## src/rtl/magnitude_pkg.sv

```systemverilog
// Shared types and sizing helpers for the streaming magnitude pipeline.
package magnitude_pkg;

  typedef enum logic {RND_FLOOR, RND_NEAREST} round_mode_e;

  function automatic int magnitude_latency(int input_bits);
    return input_bits + 4;
  endfunction

  function automatic int root_bits(int sum_bits);
    return sum_bits / 2;
  endfunction

  function automatic int rem_bits(int sum_bits);
    return sum_bits / 2 + 2;
  endfunction

endpackage

```

## src/rtl/sqrt_stage.sv

```systemverilog
// One restoring square-root iteration: retires one root bit per clock.
module sqrt_stage
  import magnitude_pkg::*;
#(
  parameter int SUM_BITS  = 32,
  parameter int STAGE_IDX = 0,
  parameter int TAG_BITS  = 4
) (
  input  logic                          clk,
  input  logic                          rst_n,
  input  logic                          adv,
  input  logic                          in_valid,
  input  logic [SUM_BITS-1:0]           in_sum,
  input  logic [root_bits(SUM_BITS)-1:0] in_root,
  input  logic [rem_bits(SUM_BITS)-1:0] in_rem,
  input  logic [TAG_BITS-1:0]           in_tag,
  output logic                          out_valid,
  output logic [SUM_BITS-1:0]           out_sum,
  output logic [root_bits(SUM_BITS)-1:0] out_root,
  output logic [rem_bits(SUM_BITS)-1:0] out_rem,
  output logic [TAG_BITS-1:0]           out_tag
);

  localparam int RB = root_bits(SUM_BITS);
  localparam int MB = rem_bits(SUM_BITS);
  localparam int WB = MB + 2;

  logic [WB-1:0] shifted;
  logic [WB-1:0] trial;
  logic [WB-1:0] diff;
  logic          take;

  // Bring down the next radicand pair; try 4r+1 against it.
  always_comb begin
    shifted = {in_rem, in_sum[2*STAGE_IDX+1 -: 2]};
    trial   = WB'({in_root, 2'b01});
    diff    = shifted - trial;
    take    = shifted >= trial;
  end

  always_ff @(posedge clk or negedge rst_n) begin
    if (!rst_n) begin
      out_valid <= 1'b0;
    end else if (adv) begin
      out_valid <= in_valid;
    end
  end

  always_ff @(posedge clk) begin
    if (adv) begin
      out_sum  <= in_sum;
      out_tag  <= in_tag;
      out_root <= (in_root << 1) | RB'(take);
      out_rem  <= take ? MB'(diff) : MB'(shifted);
    end
  end

endmodule

```

## src/rtl/magnitude_nr.sv

```systemverilog
// Streaming exact |z| = sqrt(I^2 + Q^2) with tag sideband and backpressure.
module magnitude_nr
  import magnitude_pkg::*;
#(
  parameter int INPUT_BITS = 16,
  parameter int TAG_BITS   = 4,
  parameter int ROUND_MODE = 1
) (
  input  logic                  clk,
  input  logic                  rst_n,
  input  logic                  in_valid,
  output logic                  in_ready,
  input  logic [INPUT_BITS-1:0] in_i,
  input  logic [INPUT_BITS-1:0] in_q,
  input  logic [TAG_BITS-1:0]   in_tag,
  output logic                  out_valid,
  input  logic                  out_ready,
  output logic [INPUT_BITS-1:0] out_mag,
  output logic [TAG_BITS-1:0]   out_tag
);

  localparam int N  = INPUT_BITS;
  localparam int SB = 2 * N;
  localparam int MB = rem_bits(SB);

  logic adv;
  assign adv      = out_ready | ~out_valid;
  assign in_ready = adv;

  logic            va, vb, vc;
  logic [N-1:0]    abs_i, abs_q, abs_i_nx, abs_q_nx;
  logic [SB-1:0]   prod_i, prod_q;
  logic [SB-2:0]   sq_i, sq_q;
  logic [SB-1:0]   sum_c;
  logic [TAG_BITS-1:0] tag_a, tag_b, tag_c;

  // Most negative input maps to 2^(N-1), which fits unsigned N bits.
  always_comb begin
    abs_i_nx = in_i[N-1] ? (~in_i + N'(1)) : in_i;
    abs_q_nx = in_q[N-1] ? (~in_q + N'(1)) : in_q;
    prod_i   = {{N{1'b0}}, abs_i} * {{N{1'b0}}, abs_i};
    prod_q   = {{N{1'b0}}, abs_q} * {{N{1'b0}}, abs_q};
  end

  always_ff @(posedge clk or negedge rst_n) begin
    if (!rst_n) begin
      va <= 1'b0;
      vb <= 1'b0;
      vc <= 1'b0;
    end else if (adv) begin
      va <= in_valid;
      vb <= va;
      vc <= vb;
    end
  end

  always_ff @(posedge clk) begin
    if (adv) begin
      abs_i <= abs_i_nx;
      abs_q <= abs_q_nx;
      tag_a <= in_tag;
      sq_i  <= (SB-1)'(prod_i);
      sq_q  <= (SB-1)'(prod_q);
      tag_b <= tag_a;
      sum_c <= {1'b0, sq_i} + {1'b0, sq_q};
      tag_c <= tag_b;
    end
  end

  logic                v_r   [0:N];
  logic [SB-1:0]       sum_r [0:N-1];
  logic [N-1:0]        root_r[0:N];
  logic [MB-1:0]       rem_r [0:N];
  logic [TAG_BITS-1:0] tag_r [0:N];

  assign v_r[0]    = vc;
  assign sum_r[0]  = sum_c;
  assign root_r[0] = '0;
  assign rem_r[0]  = '0;
  assign tag_r[0]  = tag_c;

  for (genvar k = 0; k < N; k++) begin : g_root
    if (k < N - 1) begin : g_mid
      sqrt_stage #(
        .SUM_BITS (SB),
        .STAGE_IDX(N - 1 - k),
        .TAG_BITS (TAG_BITS)
      ) u_stage (
        .clk      (clk),
        .rst_n    (rst_n),
        .adv      (adv),
        .in_valid (v_r[k]),
        .in_sum   (sum_r[k]),
        .in_root  (root_r[k]),
        .in_rem   (rem_r[k]),
        .in_tag   (tag_r[k]),
        .out_valid(v_r[k+1]),
        .out_sum  (sum_r[k+1]),
        .out_root (root_r[k+1]),
        .out_rem  (rem_r[k+1]),
        .out_tag  (tag_r[k+1])
      );
    end else begin : g_last
      sqrt_stage #(
        .SUM_BITS (SB),
        .STAGE_IDX(N - 1 - k),
        .TAG_BITS (TAG_BITS)
      ) u_stage (
        .clk      (clk),
        .rst_n    (rst_n),
        .adv      (adv),
        .in_valid (v_r[k]),
        .in_sum   (sum_r[k]),
        .in_root  (root_r[k]),
        .in_rem   (rem_r[k]),
        .in_tag   (tag_r[k]),
        .out_valid(v_r[k+1]),
        .out_sum  (),
        .out_root (root_r[k+1]),
        .out_rem  (rem_r[k+1]),
        .out_tag  (tag_r[k+1])
      );
    end
  end

  logic         rnd;
  logic [N-1:0] mag_nx;

  // rem > r is exactly sqrt(S) >= r + 1/2 for integer S.
  always_comb begin
    rnd    = (ROUND_MODE == int'(RND_NEAREST)) && (MB'(root_r[N]) < rem_r[N]);
    mag_nx = root_r[N] + N'(rnd);
  end

  always_ff @(posedge clk or negedge rst_n) begin
    if (!rst_n) begin
      out_valid <= 1'b0;
      out_mag   <= '0;
      out_tag   <= '0;
    end else if (adv) begin
      out_valid <= v_r[N];
      out_mag   <= mag_nx;
      out_tag   <= tag_r[N];
    end
  end

endmodule

```

## config.mk

```make
export PLATFORM = asap7
export DESIGN_NAME = magnitude_nr
export DESIGN_NICKNAME = d
export VERILOG_FILES = /design/src/rtl/magnitude_pkg.sv /design/src/rtl/sqrt_stage.sv /design/src/rtl/magnitude_nr.sv
export SDC_FILE = /design/constraint.sdc
export NUM_CORES = 2
export LEC_CHECK = 0
export BUFFER_PORTS_ARGS = -buffer_cell BUFx2_ASAP7_75t_R
export CAP_MARGIN = 20
export CORE_ASPECT_RATIO = 1.4
export CORE_MARGIN = 2
export CORE_UTILIZATION = 45
export CORNER = BC
export CTS_BUF_LIST = BUFx16f_ASAP7_75t_R
export CTS_CLUSTER_SIZE = 20
export DETAILED_ROUTE_END_ITERATION = 10
export GPL_ROUTABILITY_DRIVEN = 1
export PLACE_DENSITY_LB_ADDON = 0.1
export SYNTH_ARGS = -nofsm -noshare
export SYNTH_HDL_FRONTEND = slang
export SYNTH_SLANG_ARGS = --single-unit
```

## constraint.sdc

```tcl
# times in ps, capacitances in fF
create_clock -name clk -period 1290 [get_ports clk]
set_input_delay 193.5 -clock clk [delete_from_list [all_inputs] [get_ports clk]]
set_output_delay 193.5 -clock clk [all_outputs]
set_load 5 [all_outputs]
```

* Yosys cells after proc, flatten, opt, wreduce, memory -nomap -nowiden
Cells that the tools add are included.
** Storage, ports and cells
- Flip-flop bits (word level) :: 996
- Bits of input ports :: 40
- Word-level logic and storage cells :: 172
** Operators by class
- Mux-type cells :: 18
- $add $sub $neg :: 20
- Magnitude comparators :: 17
- Bitwise gates (word level) :: 19
- Multiply operators :: 2
** Operators by type and width (number)
- >= comparator 20 x 18 -> 1 bit :: 14
- two-way mux 18 bit :: 15
- subtractor 18 bit :: 14
- OR 16 x 1 -> 16 bit :: 14
- multiplier 16 x 16 -> 31 bit :: 2
- adder 16 x 1 -> 16 bit, second input constant :: 2
- adder 31 x 31 -> 32 bit :: 1
- inverter 16 bit :: 2
- two-way mux 15 bit :: 2
- >= comparator 20 x 3 -> 1 bit :: 1
- less-than comparator 16 x 18 -> 1 bit :: 1
- subtractor 18 x 3 -> 18 bit :: 1
- adder 16 x 1 -> 16 bit :: 1
- subtractor 2 x 1 -> 3 bit, second input constant :: 1
- >= comparator 2 x 1 -> 1 bit, second input constant :: 1
- two-way mux 2 bit :: 1
- OR 2 x 1 -> 2 bit :: 1
- inverter 1 bit :: 1
- OR 1 bit :: 1

* Logic depth before layout (Yosys ltp)
- Word-level depth :: 3
- Gate-level depth with buffers :: 27
- Mapped depth without buffers :: 26

* Modules after synthesis
A second synthesis with hierarchy kept.
** Second synthesis, totals
- Cell total of the unflattened synthesis :: 11094
- Area total of the unflattened synthesis :: 1330.819 um2
** By module, submodules not included
- sqrt_stage :: area an instance 62.869 um2, instances 16, cells an instance 522
- magnitude_nr :: area an instance 324.915 um2, instances 1, cells an instance 2742

* Worst setup path before layout
OpenSTA, ideal clock, no wires.
- Path kind :: register -> register
- From :: register abs_i[6]
- To :: register sq_i[30]
- Library setup time :: 15.2 ps
- Arrival time :: 665.4 ps
- Period minus slack after synthesis :: 680.6 ps
- Slack :: 609.4 ps
- Cell stages (with the launch flop) :: 27
- Buffers on the path :: 3
- Path through :: DFFHQNx1 BUFx2 BUFx2 OR2x2 BUFx2 FAx1 FAx1 INVx1 FAx1 INVx1 FAx1 INVx1 FAx1 INVx1 FAx1 OR2x2 MAJx2 OA21x2 OA21x2 OA21x2 OA21x2 OA22x2 AO21x1 MAJx2 OR2x2 XNOR2x2 AO21x1
** Between the ends
- Longest elaborated chain between the ends :: 1
** RTL lines
- start: declaration :: RTL line magnitude_nr.sv:31 : logic [N-1:0] abs_i, abs_q, abs_i_nx, abs_q_nx;
- start signal: assignment :: RTL line magnitude_nr.sv:59 : abs_i <= abs_i_nx;
- multiplier 16 x 16 -> 31 bit :: RTL line magnitude_nr.sv:41 : prod_i = {{N{1'b0}}, abs_i} * {{N{1'b0}}, abs_i};
- end signal: assignment :: RTL line magnitude_nr.sv:62 : sq_i <= (SB-1)'(prod_i);
- end: declaration :: RTL line magnitude_nr.sv:33 : logic [SB-2:0] sq_i, sq_q;
No other way between the ends.
A chain may end at the register's enable or synchronous reset.

* Final worst setup path
- From :: register abs_i[7]
- To :: register sq_i[30]
Same word-level chain as after synthesis.

==> impl_metrics.csv <==
group,metric,value,unit
floorplanning,rows,187,
clocking,clkTransAtPathRegs,16,ps
layout,syn2layout_area_growth,2.14,%
worst_hold_path,hold_path.class,"flop to flop",
synthesis,yosysSeqAreaShare,0.312,
synthesis,yosysUniqueCellTypes,47,
timing,max_freq,1.37,GHz
drt,wirelength,14500,um
setup_path,cp_max_fo,22,
clocking,cts_tree,"built",
placement,dp_hpwl,11000,um
clocking,postCtsSetupRepairBufs,0,
layout,diodes,0,
drt,wire_per_inst,2.16,um
floorplanning,die_width,40.3,um
status,status,"finished clean",
setup_path,cp.arrival,789,ps
setup_path,r2r_start,"abs_i[7]$_DFFE_PP_",
clocking,cts_max_path_buffers,3,
clocking,cts.htree.levels,2,
timing,period_needed,729,ps
clocking,cts-buffers-inserted,51,
timing,fin_setup_tns,0,ps
worst_hold_path,worstHoldStart,"g_root[13].g_mid.u_stage.out_sum[0]$_DFFE_PP_",
timing,slew-limit-headroom,0.0999,
synthesis,postSynth.asyncResetShare,0.0457,
floorplanning,die_area,0.00221,sq mm
synthesis,ys.flop_type,"DFFHQNx1",
timing,skew,10.4,ps
floorplanning,core,0.00183,sq mm
floorplanning,start_util,0.454,
setup_path,cp-end-kind,"flop",
synthesis,syn_avg_cell_area,0.130,sq um
drt,drt_iter0_drc,987,
synthesis,synth_warnings,1,
timing,setup_violations,0,
timing,slew_violations,0,
setup_path,crit_chain,"OR2x2, FAx1, FAx1, XOR2x2, FAx1, INVx1, FAx1, INVx1, FAx1, OR2x2, MAJx2, OA21x2, OA21x2, OA21x2, OA21x2, OA22x2, AO21x1, MAJx2, OR2x2, XNOR2x2, AO21x1",
placement,routabilityCongestion,0.581,
synthesis,syn_area,831,sq um
setup_path,cp-start-kind,"flop",
layout,drive_gt1_frac,0.372,
timing,rsz0062_at_grt,"no",
setup_path,crit_path_max_incr_delay,105,ps
floorplanning,die_h,54.8,um
setup_path,slowest_stage,"DFFHQNx1",
placement,io_buffers,61,
setup_path,crit_path_frequent_cell,"FAx1",
drt,num_vias,47500,
setup_path,reg2reg_depth,21,
setup_path,r2r_end,"sq_i[30]$_DFFE_PP_",
layout,final_nets,6506,
worst_hold_path,hold_end,"g_root[14].g_mid.u_stage.out_sum[0]$_DFFE_PP_",
clocking,cts_resized,0,
clocking,cts-root-buf,"BUFx16f",
global_routing,grt_max_degree,147,
timing,finalHoldViolations,0,
setup_path,r2r_slack,561,ps
drt,post_drt_via_cell_ratio,7.08,
drt,drt.antenna.violating_nets,0,
job,drv_cap,0,
setup_path,required,1349,ps
clocking,hold_buffers,0,
timing,fin_crit_sh,0.565,
worst_hold_path,hold_path_depth,1,
clocking,cts.sinks,876,
synthesis,ys_ff_latch,876,
global_routing,grt_pass1_vias,45900,
global_routing,grt_usage,0.0781,
timing,tightest_slew,288,ps
drt,drcViolationCount,0,
floorplanning,io_pins,62,
clocking,clk_latency,73,ps
synthesis,syn_inst,6380,
global_routing,grt_pass1_wl,23300,um
setup_path,critical_path_class,"flop to flop",
global_routing,grt.overflow.total,0,
drt,drt-pass1-iter-count,4,
[cells by family after synthesis]
| family | Yosys count | synth area share |
|---|---|---|
| other cells | 1 | 0.0000526 |
| flops | 876 | 0.312 |
| buf+inv | 1038 | 0.0664 |
| compound gates | 1331 | 0.175 |
| simple gates | 1875 | 0.201 |
| xor+xnor | 761 | 0.147 |
| fa+ha+maj | 498 | 0.0995 |
[state kept, by name, indices dropped and copies added (netlist names), 18 cells and up]
| signal | flops |
|---|---|
| g_root.g_mid.u_stage.out_root | 120 |
| sq_q | 30 |
| g_root.g_last.u_stage.out_rem | 18 |
| g_root.g_mid.u_stage.out_rem | 242 |
| g_root.g_mid.u_stage.out_tag | 60 |
| g_root.g_mid.u_stage.out_sum | 240 |
| sq_i | 30 |
| sum_c | 32 |
[per-layer routing]
metal | vias up | GRT usage | routed length (um)
M5 | 0 | 0.0121 | 288
M2 | 26800 | 0.160 | 5380
M3 | 899 | 0.189 | 8350
M4 | 148 | 0.0110 | 502
M7 | - | 0 | 0
M6 | 0 | 0 | 0
M1 | 19600 | - | -
[how the worst max path moves through the flow]
| stage | start | endpoint | slack [ps] |
|---|---|---|---|
| 3_5_place_dp | abs_i[7]$_DFFE_PP_ | sq_i[30]$_DFFE_PP_ | 563 |
| 4_1_cts | abs_i[7]$_DFFE_PP_ | sq_i[30]$_DFFE_PP_ | 562 |
| 2_1_floorplan | abs_i[6]$_DFFE_PP_ | sq_i[30]$_DFFE_PP_ | 609 |
| 6_report | abs_i[7]$_DFFE_PP_ | sq_i[30]$_DFFE_PP_ | 561 |
| 3_3_place_gp | abs_i[7]$_DFFE_PP_ | sq_i[30]$_DFFE_PP_ | 564 |
| 5_1_grt | abs_i[7]$_DFFE_PP_ | sq_i[30]$_DFFE_PP_ | 537 |
[layout by cell type (no fill, tap or decap), types with 5 or more instances in the layout]
| cell type | Yosys | final |
|---|---|---|
| AND3x1 | 115 | 115 |
| AOI22x1 | 5 | 5 |
| FAx1 | 238 | 238 |
| TIEHIx1 | 1 | 41 |
| XNOR2x2 | 561 | 561 |
| OA31x2 | 16 | 16 |
| AOI221x1 | 6 | 6 |
| BUFx2 | 320 | 61 |
| AO31x2 | 5 | 5 |
| DFFHQNx1 | 836 | 836 |
| AO21x1 | 399 | 399 |
| OA22x2 | 11 | 11 |
| OR5x1 | 21 | 21 |
| AND5x1 | 11 | 11 |
| AND4x1 | 43 | 43 |
| OR4x1 | 36 | 36 |
| NAND2x1 | 337 | 337 |
| OA211x2 | 79 | 79 |
| AOI21x1 | 402 | 402 |
| AO32x1 | 10 | 10 |
| XOR2x2 | 196 | 196 |
| OR3x1 | 107 | 107 |
| MAJx2 | 260 | 260 |
| BUFx16f | 0 | 54 |
| AO22x1 | 21 | 21 |
| AO221x1 | 21 | 21 |
| NOR2x1 | 429 | 428 |
| AND2x2 | 665 | 665 |
| DFFASRHQNx1 | 40 | 40 |
| INVx1 | 708 | 717 |
| NOR3x1 | 6 | 6 |
| BUFx3 | 7 | 7 |
| BUFx6f | 1 | 15 |
| AOI211x1 | 6 | 6 |
| OA21x2 | 269 | 269 |
| NAND3x1 | 5 | 5 |
| OAI22x1 | 7 | 7 |
| OAI21x1 | 61 | 61 |
| OR2x2 | 99 | 99 |
[cells in the mapped netlist (4+ instances only)]
cell type	n	area [sq um]
AND2x2	665	58.2
AND3x1	115	10.1
AND4x1	43	4.39
AND5x1	11	1.28
AO21x1	399	34.9
AO221x1	21	3.06
AO22x1	21	2.76
AO31x2	5	1.17
AO32x1	10	1.17
AOI211x1	6	1.05
AOI21x1	402	46.9
AOI221x1	6	1.22
AOI22x1	5	0.729
BUFx2	320	23.3
BUFx3	7	0.612
DFFASRHQNx1	40	15.2
DFFHQNx1	836	244
FAx1	238	48.6
INVx1	708	31.0
MAJx2	260	34.1
NAND2x1	337	29.5
NAND3x1	5	0.802
NOR2x1	429	37.5
NOR3x1	6	0.962
OA211x2	79	9.21
OA21x2	269	27.5
OA222x2	4	0.700
OA22x2	11	1.60
OA31x2	16	3.50
OAI21x1	61	7.12
OAI22x1	7	1.02
OR2x2	99	8.66
OR3x1	107	9.36
OR4x1	36	3.67
OR5x1	21	2.45
XNOR2x1	4	0.700
XNOR2x2	561	90.0
XOR2x2	196	31.4
[through the flow]
step / cell area [sq um] / setup slack, ps / cells / hold WS [ps] / utilization
finish: 849 / 561 / 6714 / 28.3 / 0.464
global route: 849 / 537 / 6714 / 28.3 / 0.464
CTS: 849 / 562 / 6714 / 25.7 / 0.464
detailed placement: 830 / 563 / 6643 / 34.2 / 0.454
global placement: 830 / 564 / 6643 / 33.9 / 0.454
floorplan: 833 / 609 / 6420 / 33.0 / -
[cell type report]
type | count | area, sq um
well taps | 468 | 13.6
multi-input cells | 4465 | 517
repair buffers | 83 | 7.25
tie cells | 41 | 1.79
fillers | 9422 | 981
clock buffers | 54 | 17.3
flip-flops and latches | 876 | 259
inverters | 710 | 31.1
clock inverters | 17 | 1.85
[critical path, delay by kind of cell (launching register included)]
family / cells / cell delay [ps]
buffers and inverters: 2 / 28
adder cells (fa/ha/maj): 7 / 325
AO/OA/AOI/OAI: 7 / 116
AND/OR/NAND/NOR: 3 / 82
XOR/XNOR: 2 / 56
flip-flops: 1 / 105
Power is left out: the tool's default activity adds up to more than one toggle a clock period on the data nets, which glitch-free logic cannot reach.
